The PDK used here is IHP SG13G2 with a modified .lib file: the timing, capacitance and power values were changed, while the .lef, .gds and wire RC files are unchanged. All results below are for the modified .lib, and differ from what the original PDK gives.

[src/rtl/set_btn_ctrl.sv]
// Hours/minutes set-button controller.
// Synchronises and debounces the raw set buttons, then turns a press or hold
// into single-cycle increment pulses: one on press, SLOW_REPEATS repeats at
// the slow set rate, then repeats at the fast set rate until release.
// Holding both buttons locks both channels out until each is released.
module set_btn_ctrl #(
  parameter int unsigned DEBOUNCE_CNT = 8,
  parameter int unsigned SLOW_REPEATS = 4
) (
  input  logic i_clk,
  input  logic i_reset_n,
  input  logic i_debounce_stb,
  input  logic i_slow_set_stb,
  input  logic i_fast_set_stb,
  input  logic i_btn_hours,
  input  logic i_btn_minutes,
  output logic o_hours_inc,
  output logic o_minutes_inc,
  output logic o_set_active
);

  localparam int unsigned DbW     = $clog2(DEBOUNCE_CNT) + 1;
  localparam int unsigned RepBits = $clog2(SLOW_REPEATS + 1);
  localparam int unsigned RepW    = (RepBits > 0) ? RepBits : 1;

  typedef enum logic [1:0] {StIdle, StSlow, StFast, StLock} state_e;

  // Index 0 is the hours channel, index 1 the minutes channel.
  logic [1:0]     btn_raw;
  logic [1:0]     sync1_q, sync2_q;
  logic [1:0]     deb_q;
  logic [DbW-1:0] deb_cnt_q [2];

  state_e         state_q [2];
  state_e         state_d [2];
  logic [RepW-1:0] rep_q [2];
  logic [RepW-1:0] rep_d [2];
  logic [1:0]     inc_q, inc_d;
  logic           active_q, active_d;
  logic           both_held;

  assign btn_raw = {i_btn_minutes, i_btn_hours};

  // Two-flop synchroniser for the asynchronous button pins.
  always_ff @(posedge i_clk or negedge i_reset_n) begin
    if (!i_reset_n) begin
      sync1_q <= '0;
      sync2_q <= '0;
    end else begin
      sync1_q <= btn_raw;
      sync2_q <= sync1_q;
    end
  end

  // Debounce: accept a new level after DEBOUNCE_CNT consecutive differing strobe samples.
  always_ff @(posedge i_clk or negedge i_reset_n) begin
    if (!i_reset_n) begin
      deb_q <= '0;
      for (int i = 0; i < 2; i++) begin
        deb_cnt_q[i] <= '0;
      end
    end else if (i_debounce_stb) begin
      for (int i = 0; i < 2; i++) begin
        if (sync2_q[i] == deb_q[i]) begin
          deb_cnt_q[i] <= '0;
        end else if (deb_cnt_q[i] == DbW'(DEBOUNCE_CNT - 1)) begin
          deb_q[i]     <= ~deb_q[i];
          deb_cnt_q[i] <= '0;
        end else begin
          deb_cnt_q[i] <= deb_cnt_q[i] + 1'b1;
        end
      end
    end
  end

  assign both_held = &deb_q;

  // Per-channel press/repeat FSM next state and pulse decision.
  always_comb begin
    active_d = 1'b0;
    inc_d    = '0;
    for (int i = 0; i < 2; i++) begin
      state_d[i] = state_q[i];
      rep_d[i]   = rep_q[i];
      if (both_held) begin
        // Lockout overrides everything, including a pulse due this cycle.
        state_d[i] = StLock;
        rep_d[i]   = '0;
      end else begin
        unique case (state_q[i])
          StIdle: begin
            if (deb_q[i]) begin
              state_d[i] = StSlow;
              rep_d[i]   = '0;
              inc_d[i]   = 1'b1;
            end
          end
          StSlow: begin
            // A release wins over a coincident strobe.
            if (!deb_q[i]) begin
              state_d[i] = StIdle;
            end else if (i_slow_set_stb) begin
              inc_d[i] = 1'b1;
              rep_d[i] = rep_q[i] + 1'b1;
              if (rep_q[i] == RepW'(SLOW_REPEATS - 1)) begin
                state_d[i] = StFast;
              end
            end
          end
          StFast: begin
            if (!deb_q[i]) begin
              state_d[i] = StIdle;
            end else if (i_fast_set_stb) begin
              inc_d[i] = 1'b1;
            end
          end
          StLock: begin
            if (!deb_q[i]) begin
              state_d[i] = StIdle;
            end
          end
          default: begin
            state_d[i] = StIdle;
          end
        endcase
      end
      if (state_d[i] == StSlow || state_d[i] == StFast) begin
        active_d = 1'b1;
      end
    end
  end

  // FSM state, repeat counters and registered outputs.
  always_ff @(posedge i_clk or negedge i_reset_n) begin
    if (!i_reset_n) begin
      for (int i = 0; i < 2; i++) begin
        state_q[i] <= StIdle;
        rep_q[i]   <= '0;
      end
      inc_q    <= '0;
      active_q <= 1'b0;
    end else begin
      for (int i = 0; i < 2; i++) begin
        state_q[i] <= state_d[i];
        rep_q[i]   <= rep_d[i];
      end
      inc_q    <= inc_d;
      active_q <= active_d;
    end
  end

  assign o_hours_inc   = inc_q[0];
  assign o_minutes_inc = inc_q[1];
  assign o_set_active  = active_q;

endmodule

[config.mk]
export PLATFORM = ihp-sg13g2
export DESIGN_NAME = set_btn_ctrl
export DESIGN_NICKNAME = d
export VERILOG_FILES = /design/src/rtl/set_btn_ctrl.sv
export SDC_FILE = /design/constraint.sdc
export NUM_CORES = 1
export LEC_CHECK = 0
export BUFFER_PORTS_ARGS = -buffer_cell sg13g2_buf_2
export CAP_MARGIN = 20
export CORE_UTILIZATION = 52
export DETAILED_ROUTE_END_ITERATION = 8
export LIB_FILES = /design/modified/sg13g2_stdcell_typ_1p20V_25C.lib
export PLACE_DENSITY = 0.74
export RECOVER_POWER = 25
export SLEW_MARGIN = 20
export SYNTH_ARGS = -nofsm -noshare
export SYNTH_HDL_FRONTEND = slang
export SYNTH_SLANG_ARGS = --single-unit
[constraint.sdc]
create_clock -name i_clk -period 1 [get_ports i_clk]
set_input_delay 0.2 -clock i_clk [delete_from_list [all_inputs] [get_ports i_clk]]
set_output_delay 0.2 -clock i_clk [all_outputs]
set_load 0.03 [all_outputs]
[ihp-sg13g2_excerpts/config.mk]
# From ihp-sg13g2/config.mk (excerpt)
# The design's config.mk overrides what is set with ?=.
export DONT_USE_CELLS += \
sg13g2_lgcp_1 \
sg13g2_sighold \
sg13g2_slgcp_1 \
sg13g2_dfrbp_2
export CORE_MARGIN ?= 17.5
export PLACE_DENSITY ?= 0.65
export MIN_ROUTING_LAYER    ?= Metal2
export MAX_ROUTING_LAYER    ?= Metal5
[ihp-sg13g2_excerpts/tech.lef]
# From ihp-sg13g2/lef/sg13g2_tech.lef (excerpt)
LAYER Metal2
  TYPE ROUTING ;
  DIRECTION VERTICAL ;
  PITCH 0.48 ;
  WIDTH 0.20 ;
END Metal2
LAYER Metal3
  TYPE ROUTING ;
  DIRECTION HORIZONTAL ;
  PITCH 0.42 ;
  WIDTH 0.20 ;
END Metal3
LAYER Metal4
  TYPE ROUTING ;
  DIRECTION VERTICAL ;
  PITCH 0.48 ;
  WIDTH 0.20 ;
END Metal4
LAYER Metal5
  TYPE ROUTING ;
  DIRECTION HORIZONTAL ;
  PITCH 0.42 ;
  WIDTH 0.20 ;
END Metal5
# From ihp-sg13g2/lef/sg13g2_stdcell.lef (excerpt)
SITE CoreSite
  CLASS CORE ;
  SIZE 0.48 BY 3.78 ;
END CoreSite
[ihp-sg13g2_excerpts/setRC.tcl]
# From ihp-sg13g2/setRC.tcl (excerpt)
# Resistance in kohm and capacitance in pF, per um of wire. Final timing uses extracted values instead.
set_layer_rc -layer Metal2 -resistance 2.53519E-03 -capacitance 1.69121E-04
set_layer_rc -layer Metal3 -resistance 1.54329E-03 -capacitance 1.82832E-04
set_layer_rc -layer Metal4 -resistance 6.31424E-04 -capacitance 1.66454E-04
set_layer_rc -layer Metal5 -resistance 6.84051E-04 -capacitance 8.57431E-05
set_wire_rc -signal -resistance 2.07259E-03 -capacitance 1.73072E-04
set_wire_rc -clock -resistance 2.48603E-03 -capacitance 1.44812E-04
[ihp-sg13g2_excerpts/modified/cells.lib]
/* Modified .lib (not the original IHP SG13G2 values) */
/* Excerpt of the modified library that the flow read. Cells: for some kinds of gate, the type with
   the most instances after synthesis (run 1). Some cells of the worst setup path after synthesis
   (run 1) are included. Delay tables are given for some arcs of that path, cut to the rows and
   columns near its slews and loads. Where several tables fit an arc's edges, the slowest sets its
   delay; tables that set no delay on this path are left out. Further tables are examples, with
   their first few index points only. Other cells, attributes and tables are omitted. */
/* /design/modified/sg13g2_stdcell_typ_1p20V_25C.lib (modified) */
library (sg13g2_stdcell_typ_1p20V_25C) {
  delay_model : table_lookup;
  capacitive_load_unit (1,pf);
  leakage_power_unit : "1pW";
  time_unit : "1ns";
  voltage_unit : "1V";
  input_threshold_pct_fall : 50;
  input_threshold_pct_rise : 50;
  nom_voltage : 1.2;
  output_threshold_pct_fall : 50;
  output_threshold_pct_rise : 50;
  slew_lower_threshold_pct_fall : 20;
  slew_lower_threshold_pct_rise : 20;
  slew_upper_threshold_pct_fall : 80;
  slew_upper_threshold_pct_rise : 80;
  power_lut_template (POWER_7x7ds1) {
    variable_1 : input_transition_time;
    variable_2 : total_output_net_capacitance;
  }
  lu_table_template (TIMING_DELAY_7x7ds1) {
    variable_1 : input_net_transition;
    variable_2 : total_output_net_capacitance;
  }
  power_lut_template (passive_POWER_7x1ds1) {
    variable_1 : input_transition_time;
  }
  cell (sg13g2_a21oi_1) {
    area : 9.072;
    cell_leakage_power : 155.689;
    pin (Y) {
      direction : "output";
      function : "!((A1*A2)+B1)";
      internal_power () {
        related_pin : "B1";
        rise_power (POWER_7x7ds1) {
          index_1 ("0.0186, 0.0966");
          index_2 ("0.001, 0.0234, 0.039");
          values ( \
            "0.00130082, 0.00156036, 0.00153642", \
            "0.00126634, 0.00141601, 0.00144387" \
          );
        }
      }
    }
    pin (A1) {
      direction : "input";
      capacitance : 0.0039181;
    }
    pin (A2) {
      direction : "input";
      capacitance : 0.00396434;
    }
    pin (B1) {
      direction : "input";
      capacitance : 0.00374178;
    }
  }
  cell (sg13g2_a221oi_1) {
    area : 14.5152;
    pin (Y) {
      direction : "output";
      function : "!((A1*A2)+(B1*B2)+C1)";
      timing () {
        related_pin : "B2";
        timing_sense : negative_unate;
        timing_type : combinational;
        when : "(A1 * !A2 * B1 * !C1)";
        cell_rise (TIMING_DELAY_7x7ds1) {
          index_1 ("0.0186, 0.0966");
          index_2 ("0.001, 0.0234");
          values ( \
            "0.0976758, 0.279279", \
            "0.124003, 0.307207" \
          );
        }
      }
    }
    pin (A1) {
      direction : "input";
      capacitance : 0.00385652;
    }
    pin (A2) {
      direction : "input";
      capacitance : 0.00390321;
    }
    pin (B1) {
      direction : "input";
      capacitance : 0.00380189;
    }
    pin (B2) {
      direction : "input";
      capacitance : 0.00392677;
    }
    pin (C1) {
      direction : "input";
      capacitance : 0.00371267;
    }
  }
  cell (sg13g2_and2_1) {
    area : 9.072;
    cell_leakage_power : 228.433;
    pin (X) {
      direction : "output";
      function : "(A*B)";
      timing () {
        related_pin : "A";
        timing_sense : positive_unate;
        timing_type : combinational;
        cell_rise (TIMING_DELAY_7x7ds1) {
          index_1 ("0.0186, 0.0966, 0.174");
          index_2 ("0.001, 0.0234");
          values ( \
            "0.0948054, 0.193167", \
            "0.140837, 0.24059", \
            "0.171044, 0.271979" \
          );
        }
      }
    }
    pin (A) {
      direction : "input";
      capacitance : 0.00249171;
    }
    pin (B) {
      direction : "input";
      capacitance : 0.0024854;
    }
  }
  cell (sg13g2_buf_16) {
    area : 45.36;
    pin (X) {
      direction : "output";
      function : "A";
      timing () {
        related_pin : "A";
        timing_sense : positive_unate;
        timing_type : combinational;
        cell_rise (TIMING_DELAY_7x7ds1) {
          index_1 ("0.0186, 0.0966, 0.174");
          index_2 ("0.001, 0.3744");
          values ( \
            "0.0889917, 0.206608", \
            "0.14884, 0.268354", \
            "0.187661, 0.310381" \
          );
        }
      }
    }
    pin (A) {
      direction : "input";
      capacitance : 0.0182434;
    }
  }
  cell (sg13g2_buf_8) {
    area : 23.5872;
    cell_leakage_power : 671.909;
    pin (X) {
      direction : "output";
      function : "A";
    }
    pin (A) {
      direction : "input";
      capacitance : 0.00916538;
    }
  }
  cell (sg13g2_dfrbpq_1) {
    area : 48.9888;
    cell_leakage_power : 837.246;
    pin (Q) {
      direction : "output";
      function : "IQ";
      timing () {
        related_pin : "CLK";
        timing_sense : non_unate;
        timing_type : rising_edge;
        cell_rise (TIMING_DELAY_7x7ds1) {
          index_1 ("0.0186, 0.0966, 0.174");
          index_2 ("0.001, 0.0234");
          values ( \
            "0.139118, 0.197185", \
            "0.172556, 0.231135", \
            "0.195401, 0.253873" \
          );
        }
      }
    }
    pin (CLK) {
      direction : "input";
      capacitance : 0.00332362;
      internal_power () {
        rise_power (passive_POWER_7x1ds1) {
          index_1 ("0.0186, 0.0966, 0.174");
          values ( \
            "0.00662808, 0.0063963, 0.00641214" \
          );
        }
      }
    }
    pin (D) {
      direction : "input";
      capacitance : 0.00170354;
    }
    pin (RESET_B) {
      direction : "input";
      capacitance : 0.00610399;
    }
    ff (IQ,IQN) {
      clear : "RESET_B'";
      clocked_on : "CLK";
      next_state : "D";
    }
  }
  cell (sg13g2_inv_1) {
    area : 5.4432;
    cell_leakage_power : 106.475;
    pin (Y) {
      direction : "output";
      function : "!(A)";
      timing () {
        related_pin : "A";
        timing_sense : negative_unate;
        timing_type : combinational;
        cell_rise (TIMING_DELAY_7x7ds1) {
          index_1 ("0.0186, 0.0966, 0.174");
          index_2 ("0.001, 0.0234, 0.039");
          values ( \
            "0.0178913, 0.0738603, 0.111479", \
            "0.0346551, 0.11082, 0.149938", \
            "0.0430296, 0.140096, 0.183776" \
          );
        }
      }
    }
    pin (A) {
      direction : "input";
      capacitance : 0.00372769;
    }
  }
  cell (sg13g2_mux2_2) {
    area : 19.9584;
    cell_leakage_power : 371.15;
    pin (X) {
      direction : "output";
      function : "(!S*A0)+(S*A1)";
      timing () {
        related_pin : "S";
        timing_sense : negative_unate;
        timing_type : combinational;
        when : "(A0 * !A1)";
        cell_fall (TIMING_DELAY_7x7ds1) {
          index_1 ("0.0966, 0.174, 0.3294");
          index_2 ("0.001, 0.0468, 0.078");
          values ( \
            "0.315107, 0.443626, 0.505305", \
            "0.349837, 0.47804, 0.539991", \
            "0.399784, 0.527915, 0.589555" \
          );
        }
      }
    }
    pin (A0) {
      direction : "input";
      capacitance : 0.0034651;
    }
    pin (A1) {
      direction : "input";
      capacitance : 0.00359409;
    }
    pin (S) {
      direction : "input";
      capacitance : 0.00630273;
    }
  }
  cell (sg13g2_nand2_1) {
    area : 7.2576;
    cell_leakage_power : 99.1196;
    pin (Y) {
      direction : "output";
      function : "!(A*B)";
      timing () {
        related_pin : "A";
        timing_sense : negative_unate;
        timing_type : combinational;
        cell_rise (TIMING_DELAY_7x7ds1) {
          index_1 ("0.0186, 0.0966");
          index_2 ("0.001, 0.0234");
          values ( \
            "0.027716, 0.10597", \
            "0.0533208, 0.158006" \
          );
        }
      }
      internal_power () {
        related_pin : "B";
        rise_power (POWER_7x7ds1) {
          index_1 ("0.0186, 0.0966");
          index_2 ("0.001, 0.0234");
          values ( \
            "0.0013427, 0.00144426", \
            "0.0012377, 0.00135056" \
          );
        }
      }
    }
    pin (A) {
      direction : "input";
      capacitance : 0.0041846;
    }
    pin (B) {
      direction : "input";
      capacitance : 0.00431827;
    }
  }
  cell (sg13g2_nor2b_2) {
    area : 12.7008;
    pin (Y) {
      direction : "output";
      function : "!(A+!B_N)";
      timing () {
        related_pin : "A";
        timing_sense : negative_unate;
        timing_type : combinational;
        cell_fall (TIMING_DELAY_7x7ds1) {
          index_1 ("0.0186, 0.0966");
          index_2 ("0.001, 0.0468");
          values ( \
            "0.0260679, 0.0990755", \
            "0.0510841, 0.159136" \
          );
        }
      }
    }
    pin (A) {
      direction : "input";
      capacitance : 0.00708956;
    }
    pin (B_N) {
      direction : "input";
      capacitance : 0.00335059;
    }
  }
  cell (sg13g2_nor3_1) {
    area : 9.072;
    cell_leakage_power : 118.855;
    pin (Y) {
      direction : "output";
      function : "!(A+B+C)";
    }
    pin (A) {
      direction : "input";
      capacitance : 0.00376372;
    }
    pin (B) {
      direction : "input";
      capacitance : 0.00377783;
    }
    pin (C) {
      direction : "input";
      capacitance : 0.00362345;
    }
  }
  cell (sg13g2_o21ai_1) {
    area : 9.072;
    cell_leakage_power : 101.312;
    pin (Y) {
      direction : "output";
      function : "!((A1+A2)*B1)";
      timing () {
        related_pin : "A1";
        timing_sense : negative_unate;
        timing_type : combinational;
        cell_rise (TIMING_DELAY_7x7ds1) {
          index_1 ("0.0186, 0.0966");
          index_2 ("0.001, 0.0234");
          values ( \
            "0.0688467, 0.230336", \
            "0.0982087, 0.263713" \
          );
        }
      }
    }
    pin (A1) {
      direction : "input";
      capacitance : 0.00404586;
    }
    pin (A2) {
      direction : "input";
      capacitance : 0.00400872;
    }
    pin (B1) {
      direction : "input";
      capacitance : 0.00385156;
    }
  }
  cell (sg13g2_xnor2_1) {
    area : 14.5152;
    cell_leakage_power : 165.552;
    pin (Y) {
      direction : "output";
      function : "!(A^B)";
      timing () {
        related_pin : "A";
        timing_sense : non_unate;
        timing_type : combinational;
        cell_rise (TIMING_DELAY_7x7ds1) {
          index_1 ("0.0186, 0.0966");
          index_2 ("0.001, 0.0234, 0.039");
          values ( \
            "0.0821381, 0.281487, 0.417284", \
            "0.123726, 0.33006, 0.466407" \
          );
        }
      }
    }
    pin (A) {
      direction : "input";
      capacitance : 0.00539692;
    }
    pin (B) {
      direction : "input";
      capacitance : 0.00488478;
    }
  }
}
(results with the modified .lib)
* Cells and area after synthesis (run 1), for the excerpt's cell types
Instances and area:
- dfrbpq_1 | number 27, area 1322.7 um^2
- nand2_1 | number 13, area 94.3 um^2
- a21oi_1 | number 11, area 99.8 um^2
- nor3_1 | number 10, area 90.7 um^2
- o21ai_1 | number 10, area 90.7 um^2
- inv_1 | number 10, area 54.4 um^2
- and2_1 | number 4, area 36.3 um^2
- a221oi_1 | number 3, area 43.5 um^2
- buf_8 | number 2, area 47.2 um^2
- mux2_2 | number 2, area 39.9 um^2
- xnor2_1 | number 2, area 29.0 um^2
- buf_16 | number 1, area 45.4 um^2
- nor2b_2 | number 1, area 12.7 um^2
- types not in the excerpt (11) | number 37, area 364.7 um^2
- total | number 133, area 2371.4 um^2

* Slew, load and delay along the worst setup path after synthesis (run 1)
Ideal clock, no wire load.
Launch: kind reg-to-reg, launch clock arrival 0.0000 ns
Arcs:
- dfrbpq_1 | pins CLK -> Q, edges rise -> rise, input transition 0.0000 ns, fanout 1, output load 0.0186 pF, arc delay 0.1765 ns
- buf_16 | pins A -> X, edges rise -> rise, input transition 0.0752 ns, fanout 9, output load 0.0507 pF, arc delay 0.1483 ns
- nor2b_2 | pins A -> Y, edges rise -> fall, input transition 0.0461 ns, fanout 1, output load 0.0038 pF, arc delay 0.0402 ns
- a221oi_1 | pins B2 -> Y, edges fall -> rise, input transition 0.0329 ns, fanout 5, output load 0.0198 pF, arc delay 0.2554 ns
- mux2_2 | pins S -> X, edges rise -> fall, input transition 0.2845 ns, fanout 1, output load 0.0017 pF, arc delay 0.3874 ns
End of the path: arrival 1.0077 ns, required time 0.8832 ns, path slack -0.1245 ns

(results with the modified .lib)
==> summary.txt, run 1 <==
Status
  • Status: finished with violations
  • Failing checks: negative setup slack

Power and ir drop
  • Cell area power density: 962 nW/um^2
  • Leak Pwr: 108 nW
  • Maximum VDD drop: 10,000 uV

Drt
  • DR iter-0 viols: 95
  • WL/cell: 21.6 um
  • Wirelength, routed: approximately 4000 um
  • First drt pass iteration count: 4
  • Vias/cell: 6.09
  • DR DRC count: 0
  • Final ANT Viol Nets: 0
  • Vias: 1,139

STA
  • Fin crit share: 1.11
  • Final Hold Viols: 0
  • Final Setup Violations: 11
  • Max-fanout violation count: 0
  • Final Max Slew Viols: 0
  • Final WS setup: -111 ps
  • Max-slew headroom: 0.843
  • Minimum clock period: 1110 ps
  • Slew @ Worst Pin: just under 400 ps
  • F_max: between 0.8 and 0.9 GHz
  • Setup TNS: -708 ps
  • Unrepaired setup endpoints after global routing: true
  • Layout Skew: 20.8 ps

Floorplanning
  • Die height: 103 um
  • Num tapcells: 0
  • Die X: 103 um
  • Die ar.: ~11,000 um^2
  • Core box area: 4320 um^2
  • Placement Rows: 17
  • # IOs: 10
  • Starting Density: 0.549

Logic synthesis
  • Dominant cell type by area after synthesis: dfrbpq_1
  • Synth top area share: 0.558
  • Mapped Area: 2370 um^2
  • Net count after synthesis: 140
  • Synth cell types: 24
  • Top FF cell, synth: dfrbpq_1
  • Cell count after synthesis: 133
  • Top post-synthesis cells by area: dfrbpq_1, a21oi_1, nand2_1, nor3_1, o21ai_1
  • Post-synth top cells: dfrbpq_1, nand2_1, a21oi_1
  • Sequential area share after synthesis: 0.558
  • Ys Warns: 1
  • Top-count cell post-synth: dfrbpq_1
  • Syn Area/Cell: approximately 18 um^2
  • #FFs+latches synth: 27

Global routing
  • Antenna violations before repair: 0
  • First-pass GRT wire length: about 6300 um
  • GRT Total Usage: 0.0554
  • Largest net degree at the start of global routing: 9
  • Vias in the first global route: 1,055
  • Grt ovf: 0

Placement
  • Placed Area: roughly 2600 um^2
  • Port Buffers: 9
  • GPL Wtd Cong: 0.455
  • HPWL Detailed: roughly 3000 um
  • Placed cell count: 171

Clocking
  • H-tree levels: 2
  • Clock root cell: buf_2
  • Worst-Skew Late Latency: 380 ps
  • Num CTS Buffers: 5
  • # clock sinks: 27
  • Clk slew on worst S/H paths: 150 ps
  • CTS tree: done
  • Clock Path Buffers: 2

Final layout
  • Layout area overhead: 22.7%
  • Final non-filler cell total: about 190
  • Finished Cell Area: between 2000 and 3000 um^2
  • Share of cells above drive strength 1: 0.262
  • Fillers: 200
  • Final nets: 193
  • ANT cells: 0

Worst setup path
  • Startpoint class of the critical path: flip-flop
  • CP Data Required Time: 1290 ps
  • CP max FO: 6
  • Arrival @ worst endpoint: 1400 ps
  • CP Cell Sequence: nor2b_2, a221oi_1, and2_1, o21ai_1
  • Worst path slowest cell: a221oi_1
  • Crit-path max cell delay: approximately 330 ps
  • WS Path Type: reg2reg
  • CP endpoint kind: flip-flop
  • Reg2reg start: state_q[0]
  • Crit path from: state_q[0]

Hold path
  • Min-Delay Path Class: in2reg
  • Min-delay src: i_fast_set_stb

Flow run
  • Max_cap viols: 0
## placed cells by master (no fill, tap or decap), drive strengths merged, types with 2 or more instances in the layout
| master | instances |
|---|---|
| a21o | 5 |
| a21oi | 11 |
| a221oi | 3 |
| and2 | 4 |
| and4 | 2 |
| buf | 54 |
| dfrbpq | 27 |
| dlygate4sd3 | 2 |
| inv | 14 |
| mux2 | 2 |
| nand2 | 13 |
| nand2b | 2 |
| nand3 | 6 |
| nand4 | 4 |
| nor2 | 8 |
| nor2b | 6 |
| nor3 | 10 |
| o21ai | 10 |
| xnor2 | 2 |
## routing by layer
layer	share of wire	up-vias	GRT usage	routed length, um
Metal2	0.57	512	0.152	2310
Metal4	0.034	2	0.000928	139
Metal5	0.0049	-	0	20
Metal3	0.39	37	0.0788	1580
Metal1	-	588	-	-
## final timing paths
kind / endpoint / slack, ps / depth (start not counted)
max: rep_q[2] / -110 / 4
min: inc_q[1] / 150 / 5
max reg2reg: rep_q[2] / -110 / 4
min reg2reg: sync2_q[0] / 190 / 0
max in group asynchronous: deb_cnt_q[6] / 330 / 2
min in group asynchronous: rep_q[0] / 270 / 1
## logic make-up after synthesis
logic type | Yosys count | synth area share
XOR/XNOR | 2 | 0.0122
buffers and inverters | 16 | 0.0742
multiplexers | 2 | 0.0168
AO/OA/AOI/OAI | 30 | 0.130
AND/OR/NAND/NOR | 56 | 0.209
flip-flops | 27 | 0.558
## sequential cells by signal, indices dropped and copies added (netlist names)
signal,cells
inc_q,2
sync1_q,2
sync2_q,2
state_q,4
deb_q,2
o_set_active,1
deb_cnt_q,8
rep_q,6
## critical path: cells and delay by family, from the launching register on
family          cells  cell delay, ps
flops               1             210
simple gates        2             390
compound gates      2             420
## metrics by stage
stage                     utilization  hold WS (ps)  setup WS [ps]  power, mW
after floorplan                     -           164          -80.2       2.01
after global placement          0.611           164           -101       2.19
after detailed placement        0.611           164           -158       2.28
after CTS                       0.639           114           -107       2.63
after global routing            0.674           127           -211       3.00
final                           0.674           146           -111       2.80
## area by class of cell
class                   count  area [um^2]  area share
clock buffers               7         59.9      0.0206
flip-flops and latches     27         1330       0.458
clock inverters             1         5.44     0.00187
repair buffers             49          481       0.165
inverters                  13         87.1      0.0299
multi-input cells          90          945       0.325
## power breakdown
part	total [mW]	switching, mW	internal [mW]
Clock	0.322	0.252	0.0700
Sequential	1.38	0.235	1.14
Combinational	1.10	0.697	0.402
## timing repair
action	4_1_cts	5_1_grt
pin swaps	7	11
endpoints found under the hold margin	2	0
hold buffers	2	0
gates resized for setup	5	25
setup endpoints to repair	13	19
setup buffers	1	5
Note: power is estimated with default switching activity, not from simulation.
==> run 2, diff against run 1 <==
--- a/config.mk
+++ b/config.mk
@@ -16,3 +16,4 @@
 export SYNTH_ARGS = -nofsm -noshare
 export SYNTH_HDL_FRONTEND = slang
 export SYNTH_SLANG_ARGS = --single-unit
+export TNS_END_PERCENT = 10
(results with the modified .lib)
==> run 2 against run 1 <==
Routed wire length shrank 7.9%. Sequential power shrank 4%. The run still ends with negative setup slack unresolved. Core utilization shrank 3.1 points. Cell count shrank 2.1%. Cell area shrank 4.6%. Power shrank 6.6%. Clock skew shrank 11 ps. Non-clock buffer count shrank 4. Count of clock-buffer cells in the layout is the same. Fmax grew 0.26%. Global-route usage shrank 0.25 points.
==> summary.txt, run 2 (synthesized netlist as in run 1, its figures left out) <==
STA
  • Unrepaired setup endpoints after global routing: true
  • Max-fanout violation count: 0 (unchanged)
  • Slew @ Worst Pin: 380 ps (-12.6 ps)
  • F_max: 0.902 GHz (+0.26%)
  • Minimum clock period: 1110 ps (-2.94 ps)
  • Final Setup Violations: 10 (-1)
  • Final Hold Viols: 0 (unchanged)
  • Fin crit share: 1.11 (-0.00294)
  • Setup TNS: -577 ps (+131 ps)
  • Max-slew headroom: 0.848 (+0.00501)
  • Layout Skew: 10.1 ps (-10.6 ps)
  • Final WS setup: -108 ps (+2.94 ps)
  • Final Max Slew Viols: 0 (unchanged)

Worst setup path
  • CP Data Required Time: 1240 ps (-50 ps)
  • CP endpoint kind: flip-flop
  • CP max FO: 5 (-1)
  • Arrival @ worst endpoint: 1340 ps (-60 ps)
  • WS Path Type: reg2reg
  • Startpoint class of the critical path: flip-flop

Placement
  • GPL Wtd Cong: 0.455 (about the same)
  • HPWL Detailed: 2880 um (-1.3%)
  • Placed Area: 2610 um^2 (-0.96%)
  • Placed cell count: 171 (unchanged)
  • Port Buffers: 9 (unchanged)
  • DP Worst Slack: -150 ps (+7.92 ps)

Power and ir drop
  • Sequential share of power: 0.511 (+0.018)
  • Leak Pwr: 110 nW (+1.5%)
  • Internal power: 1.53 mW (-5.1%)
  • Psw: 1.08 mW (-8.7%)
  • Maximum VDD drop: 5360 uV (-47%)
  • Clock power frac: 0.119 (+0.004)
  • Cell area power density: 941 nW/um^2 (-2.1%)
  • Sw frac: 0.413 (-0.00928)
  • Pwr Total: 2.61 mW (-6.6%)
  • Combinational Power Share: 0.371 (-0.022)

Final layout
  • Final nets: 189 (-2.1%)
  • Finished Cell Area: 2780 um^2 (-4.6%)
  • Largest register FFs: 8 (unchanged)
  • Share of cells above drive strength 1: 0.197 (-0.0653)
  • Most frequent cells in the layout: buf_1, dfrbpq_1, buf_2
  • Most flop-heavy register: deb_cnt_q
  • Layout area overhead: 17.1%
  • Fillers: 217 (+8.5%)
  • Multi-input logic area: 902 um^2 (-4.6%)
  • Biggest regs: deb_cnt_q x8, rep_q x6, state_q x4
  • Sequential cell area: 1330 um^2 (-0.14%)
  • Most common cell after layout, fill and taps aside: buf_1
  • ANT cells: 0 (unchanged)
  • Final non-filler cell total: 183 (-2.1%)

Floorplanning
  • Die ar.: 10,500 um^2 (unchanged)
  • Num tapcells: 0 (unchanged)
  • Die X: 103 um (unchanged)
  • Die height: 103 um (unchanged)
  • Starting Density: 0.549 (unchanged)
  • # IOs: 10 (unchanged)
  • Placement Rows: 17 (unchanged)
  • Core box area: 4320 um^2 (unchanged)

Clocking
  • Num CTS Buffers: 5 (unchanged)
  • H-tree levels: 2 (unchanged)
  • Clock Path Buffers: 2 (unchanged)
  • Clk slew on worst S/H paths: 130 ps (-20 ps)
  • # clock sinks: 27 (unchanged)
  • CTS tree: done
  • Clock root cell: buf_2
  • Worst-Skew Late Latency: 340 ps (-40 ps)

Hold path
  • Min-Delay Path Class: in2reg

Drt
  • Wirelength, routed: 3730 um (-7.9%)
  • Final ANT Viol Nets: 0 (unchanged)
  • First drt pass iteration count: 4 (unchanged)
  • DR DRC count: 0 (unchanged)
  • DR iter-0 viols: 67 (-29%)
  • WL/cell: 20.4 um (-5.8%)
  • Vias/cell: 5.92 (-2.7%)
  • Vias: 1,084 (-4.8%)

Global routing
  • First-pass GRT wire length: 6430 um (+2.0%)
  • Vias in the first global route: 1,119 (+6.1%)
  • GRT Total Usage: 0.0530 (-0.00248)
  • Grt ovf: 0 (unchanged)
  • Antenna violations before repair: 0 (unchanged)
  • Largest net degree at the start of global routing: 9 (unchanged)

Status
  • Failing checks: negative setup slack
  • Status: finished with violations

Flow run
  • Max_cap viols: 0 (unchanged)
[run 2: final timing paths]
check	endpoint	cells past startpoint	from	slack, ps
setup / recovery	deb_cnt_q[3]	5	deb_q[1]	-110
hold / removal	inc_q[1]	5	i_fast_set_stb	180
setup reg to reg	deb_cnt_q[3]	5	deb_q[1]	-110
hold reg to reg	sync2_q[0]	0	sync1_q[0]	200
max in group asynchronous	rep_q[5]	2	i_reset_n	380
min in group asynchronous	deb_cnt_q[5]	1	i_reset_n	260
[run 2: area by class of cell]
class / instances / share of cell area
clock buffers: 7 / 0.0216
flip-flops and latches: 27 / 0.479
repair buffers: 45 / 0.142
clock inverters: 1 / 0.00196
inverters: 13 / 0.0301
multi-input cells: 90 / 0.325
[run 2: worst max-delay path, cell delays in order (launching register included)]
cell and delay (ps):
dfrbpq_2 240, buf_8 150, xnor2_1 140, buf_2 190, o21ai_1 130, and2_1 160
[run 2: power by group through the flow]
| stage | combinational (mW) | sequential (mW) | clock, mW |
|---|---|---|---|
| after CTS | 0.953 | 1.33 | 0.315 |
| after global routing | 1.10 | 1.36 | 0.347 |
| after detailed placement | 0.894 | 1.35 | 0 |
| after global placement | 0.827 | 1.34 | 0 |
| final | 0.968 | 1.33 | 0.311 |
| after floorplan | 0.626 | 1.38 | 0 |
[run 2: per-stage QoR]
step	hold WS, ps	util
final	175	0.643
after global routing	169	0.643
after CTS	139	0.641
after detailed placement	168	0.605
after global placement	165	0.605
after floorplan	164	-
[run 2: layer usage]
metal / vias up / wire, um / part of all wire / GRT usage
Metal3: 46 / 1420 / 0.38 / 0.0726
Metal2: 456 / 2100 / 0.56 / 0.146
Metal1: 582 / - / - / -
Metal5: - / 0 / 0 / 0
Metal4: 0 / 211 / 0.057 / 0.00418
[run 2: repair_timing]
item,4_1_cts,5_1_grt
setup buffers,2,0
hold buffers,2,0
endpoints found under the hold margin,2,0
endpoints found under the setup margin,12,15
pin swaps,10,1
resized for setup,9,3
==> run 3, diff against run 2 <==
--- a/config.mk
+++ b/config.mk
@@ -7,7 +7,10 @@
 export LEC_CHECK = 0
 export BUFFER_PORTS_ARGS = -buffer_cell sg13g2_buf_2
 export CAP_MARGIN = 20
-export CORE_UTILIZATION = 52
+export CELL_PAD_IN_SITES_DETAIL_PLACEMENT = 0
+export CELL_PAD_IN_SITES_GLOBAL_PLACEMENT = 1
+export CORE_ASPECT_RATIO = 1.4
+export CORE_UTILIZATION = 43
 export DETAILED_ROUTE_END_ITERATION = 8
 export LIB_FILES = /design/modified/sg13g2_stdcell_typ_1p20V_25C.lib
 export PLACE_DENSITY = 0.74
(results with the modified .lib)
==> run 3 against run 2 <==
The run still ends with negative setup slack unresolved. Count of clock-buffer cells in the layout unchanged. Worst hold slack better by 6.5 ps. Core utilization down 11 points. Cell area down 1.2%. Routed wire length down 7.9%. Via count down 4.1%. Critical path type unchanged. Largest cell class unchanged.
==> summary.txt, run 3 (synthesized netlist as in run 1, its figures left out) <==
Status
  • Status: finished with violations
  • Failing checks: negative setup slack

STA
  • Final Max Slew Viols: 0 (unchanged)
  • Setup TNS: -127 ps (+450 ps)
  • Final Hold Viols: 0 (unchanged)
  • Unrepaired setup endpoints after global routing: true
  • Minimum clock period: 1060 ps (-51.1 ps)
  • Layout Skew: 12.3 ps (+2.17 ps)
  • Max-slew headroom: 0.845 (-0.00373)
  • F_max: 0.946 GHz (+4.8%)
  • Hold_ws: 182 ps (+6.51 ps)
  • Final Setup Violations: 3 (-7)
  • Final WS setup: -57.3 ps (+51.1 ps)
  • Fin crit share: 1.06 (-0.0511)
  • Max-fanout violation count: 0 (unchanged)
  • Slew @ Worst Pin: 389 ps (+9.35 ps)

Worst setup path
  • CP Cell Sequence: nor2b_2, a221oi_1, buf_1, o21ai_1, a21o_1
  • WS Path Type: reg2reg
  • Levels on crit path: 5 (unchanged)
  • CP endpoint kind: flip-flop
  • Crit-path max cell delay: 270 ps (+30 ps)
  • Worst path slowest cell: a221oi_1
  • CP Data Required Time: 1240 ps (about the same)
  • Startpoint class of the critical path: flip-flop
  • Arrival @ worst endpoint: 1290 ps (-50 ps)
  • CP max FO: 6 (+1)
  • WP buf/inv: 1 (-1)
  • CP top delay family: compound AO/OA/AOI/OAI gates
  • Register-to-Register Path Depth: 5 (unchanged)

Final layout
  • Final non-filler cell total: 179 (-2.2%)
  • Biggest regs: deb_cnt_q x8, rep_q x6, state_q x4
  • Most common cell after layout, fill and taps aside: buf_1
  • Final core utilization: 0.529 (-0.114)
  • Share of cells above drive strength 1: 0.173 (-0.0235)
  • Finished Cell Area: 2740 um^2 (-1.2%)
  • Most flop-heavy register: deb_cnt_q
  • Layout area overhead: 15.7%
  • Largest register FFs: 8 (unchanged)
  • Final nets: 185 (-2.1%)
  • Most frequent cells in the layout: buf_1, dfrbpq_1, nand2_1
  • ANT cells: 0 (unchanged)

Global routing
  • First-pass GRT wire length: 5750 um (-11%)
  • Antenna violations before repair: 0 (unchanged)
  • Largest net degree at the start of global routing: 9 (unchanged)
  • GRT Total Usage: 0.0435 (-0.00950)
  • Grt ovf: 0 (unchanged)
  • Vias in the first global route: 972 (-13%)

Power and ir drop
  • Cell area power density: 947 nW/um^2 (+0.56%)
  • Pwr Total: 2.60 mW (-0.62%)
  • Maximum VDD drop: 4550 uV (-15%)
  • Leak Pwr: 153 nW (+40%)

Drt
  • WL/cell: 19.2 um (-5.8%)
  • Wirelength, routed: 3440 um (-7.9%)
  • Vias/cell: 5.81 (-1.9%)
  • DR iter-0 viols: 58 (-13%)
  • DR DRC count: 0 (unchanged)
  • First drt pass iteration count: 4 (unchanged)
  • Vias: 1,040 (-4.1%)
  • Final ANT Viol Nets: 0 (unchanged)

Clocking
  • Clock root cell: buf_4
  • # clock sinks: 27 (unchanged)
  • Clk slew on worst S/H paths: 90 ps (-40 ps)
  • Num CTS Buffers: 5 (unchanged)
  • CTS tree: done
  • Worst-Skew Late Latency: 340 ps (about the same)
  • H-tree levels: 2 (unchanged)
  • Clock Path Buffers: 2 (unchanged)

Placement
  • Port Buffers: 9 (unchanged)
  • HPWL Detailed: 2700 um (-6.1%)
  • Placed cell count: 168 (-1.8%)
  • Placed Area: 2590 um^2 (-0.76%)
  • DP Worst Slack: -138 ps (+11.7 ps)
  • GPL Wtd Cong: 0.453 (-0.37%)

Floorplanning
  • # IOs: 10 (unchanged)
  • Core box area: 5190 um^2 (+20%)
  • Starting Density: 0.457 (-0.0922)
  • Die height: 123 um (+20%)
  • Placement Rows: 22 (+5)
  • Die ar.: 12,000 um^2 (+14%)
  • Num tapcells: 0 (unchanged)
  • Die X: 97.8 um (-4.6%)

Flow run
  • Max_cap viols: 0 (unchanged)

Hold path
  • Min-Delay Path Class: reg2reg
  • WHS Path Cells: 0 (-5)
[run 3: cell types whose count changed in the layout (fill, tap and decap cells not counted)]
cell	delta
buf_2	-5
buf_4	+5
buf_1	-3
nand2_1	+2
nand2_2	-2
buf_8	-1
nor2_1	+1
nor2_2	-1
nor2b_1	+1
nor2b_2	-1
[run 3: path summary, 6_finish.rpt]
path / startpoint / end / slack (ps)
setup / recovery: deb_q[1] / rep_q[4] / -60
hold / removal: sync1_q[0] / sync2_q[0] / 180
setup reg to reg: deb_q[1] / rep_q[4] / -60
hold reg to reg: sync1_q[0] / sync2_q[0] / 180
max in group asynchronous: i_reset_n / rep_q[4] / 350
min in group asynchronous: i_reset_n / deb_q[1] / 300
[run 3: cell type report]
type | instances | area [um^2]
repair buffers | 41 | 350
clock inverters | 1 | 5.44
fillers | 300 | 2450
multi-input cells | 90 | 887
inverters | 13 | 83.5
flip-flops and latches | 27 | 1330
clock buffers | 7 | 87.1
[run 3: routing by layer]
metal,vias up,global-route usage,part of all wire,wire length [um]
Metal5,-,0,0,0
Metal3,24,0.0577,0.37,1280
Metal1,571,-,-,-
Metal2,445,0.123,0.59,2020
Metal4,0,0,0.040,139
[run 3: what timing repair did]
action,in CTS,in global routing
resized for setup,5,3
hold buffers,2,0
setup buffers,1,0
endpoints found under the setup margin,9,9
endpoints found under the hold margin,2,0
pin swaps,5,1
cloned,0,0
[run 3: report_power, final]
group / total [mW] / internal [mW] / switching, mW
Combinational: 0.897 / 0.301 / 0.596
Sequential: 1.34 / 1.15 / 0.188
Clock: 0.364 / 0.116 / 0.248
Total: 2.60 / 1.57 / 1.03
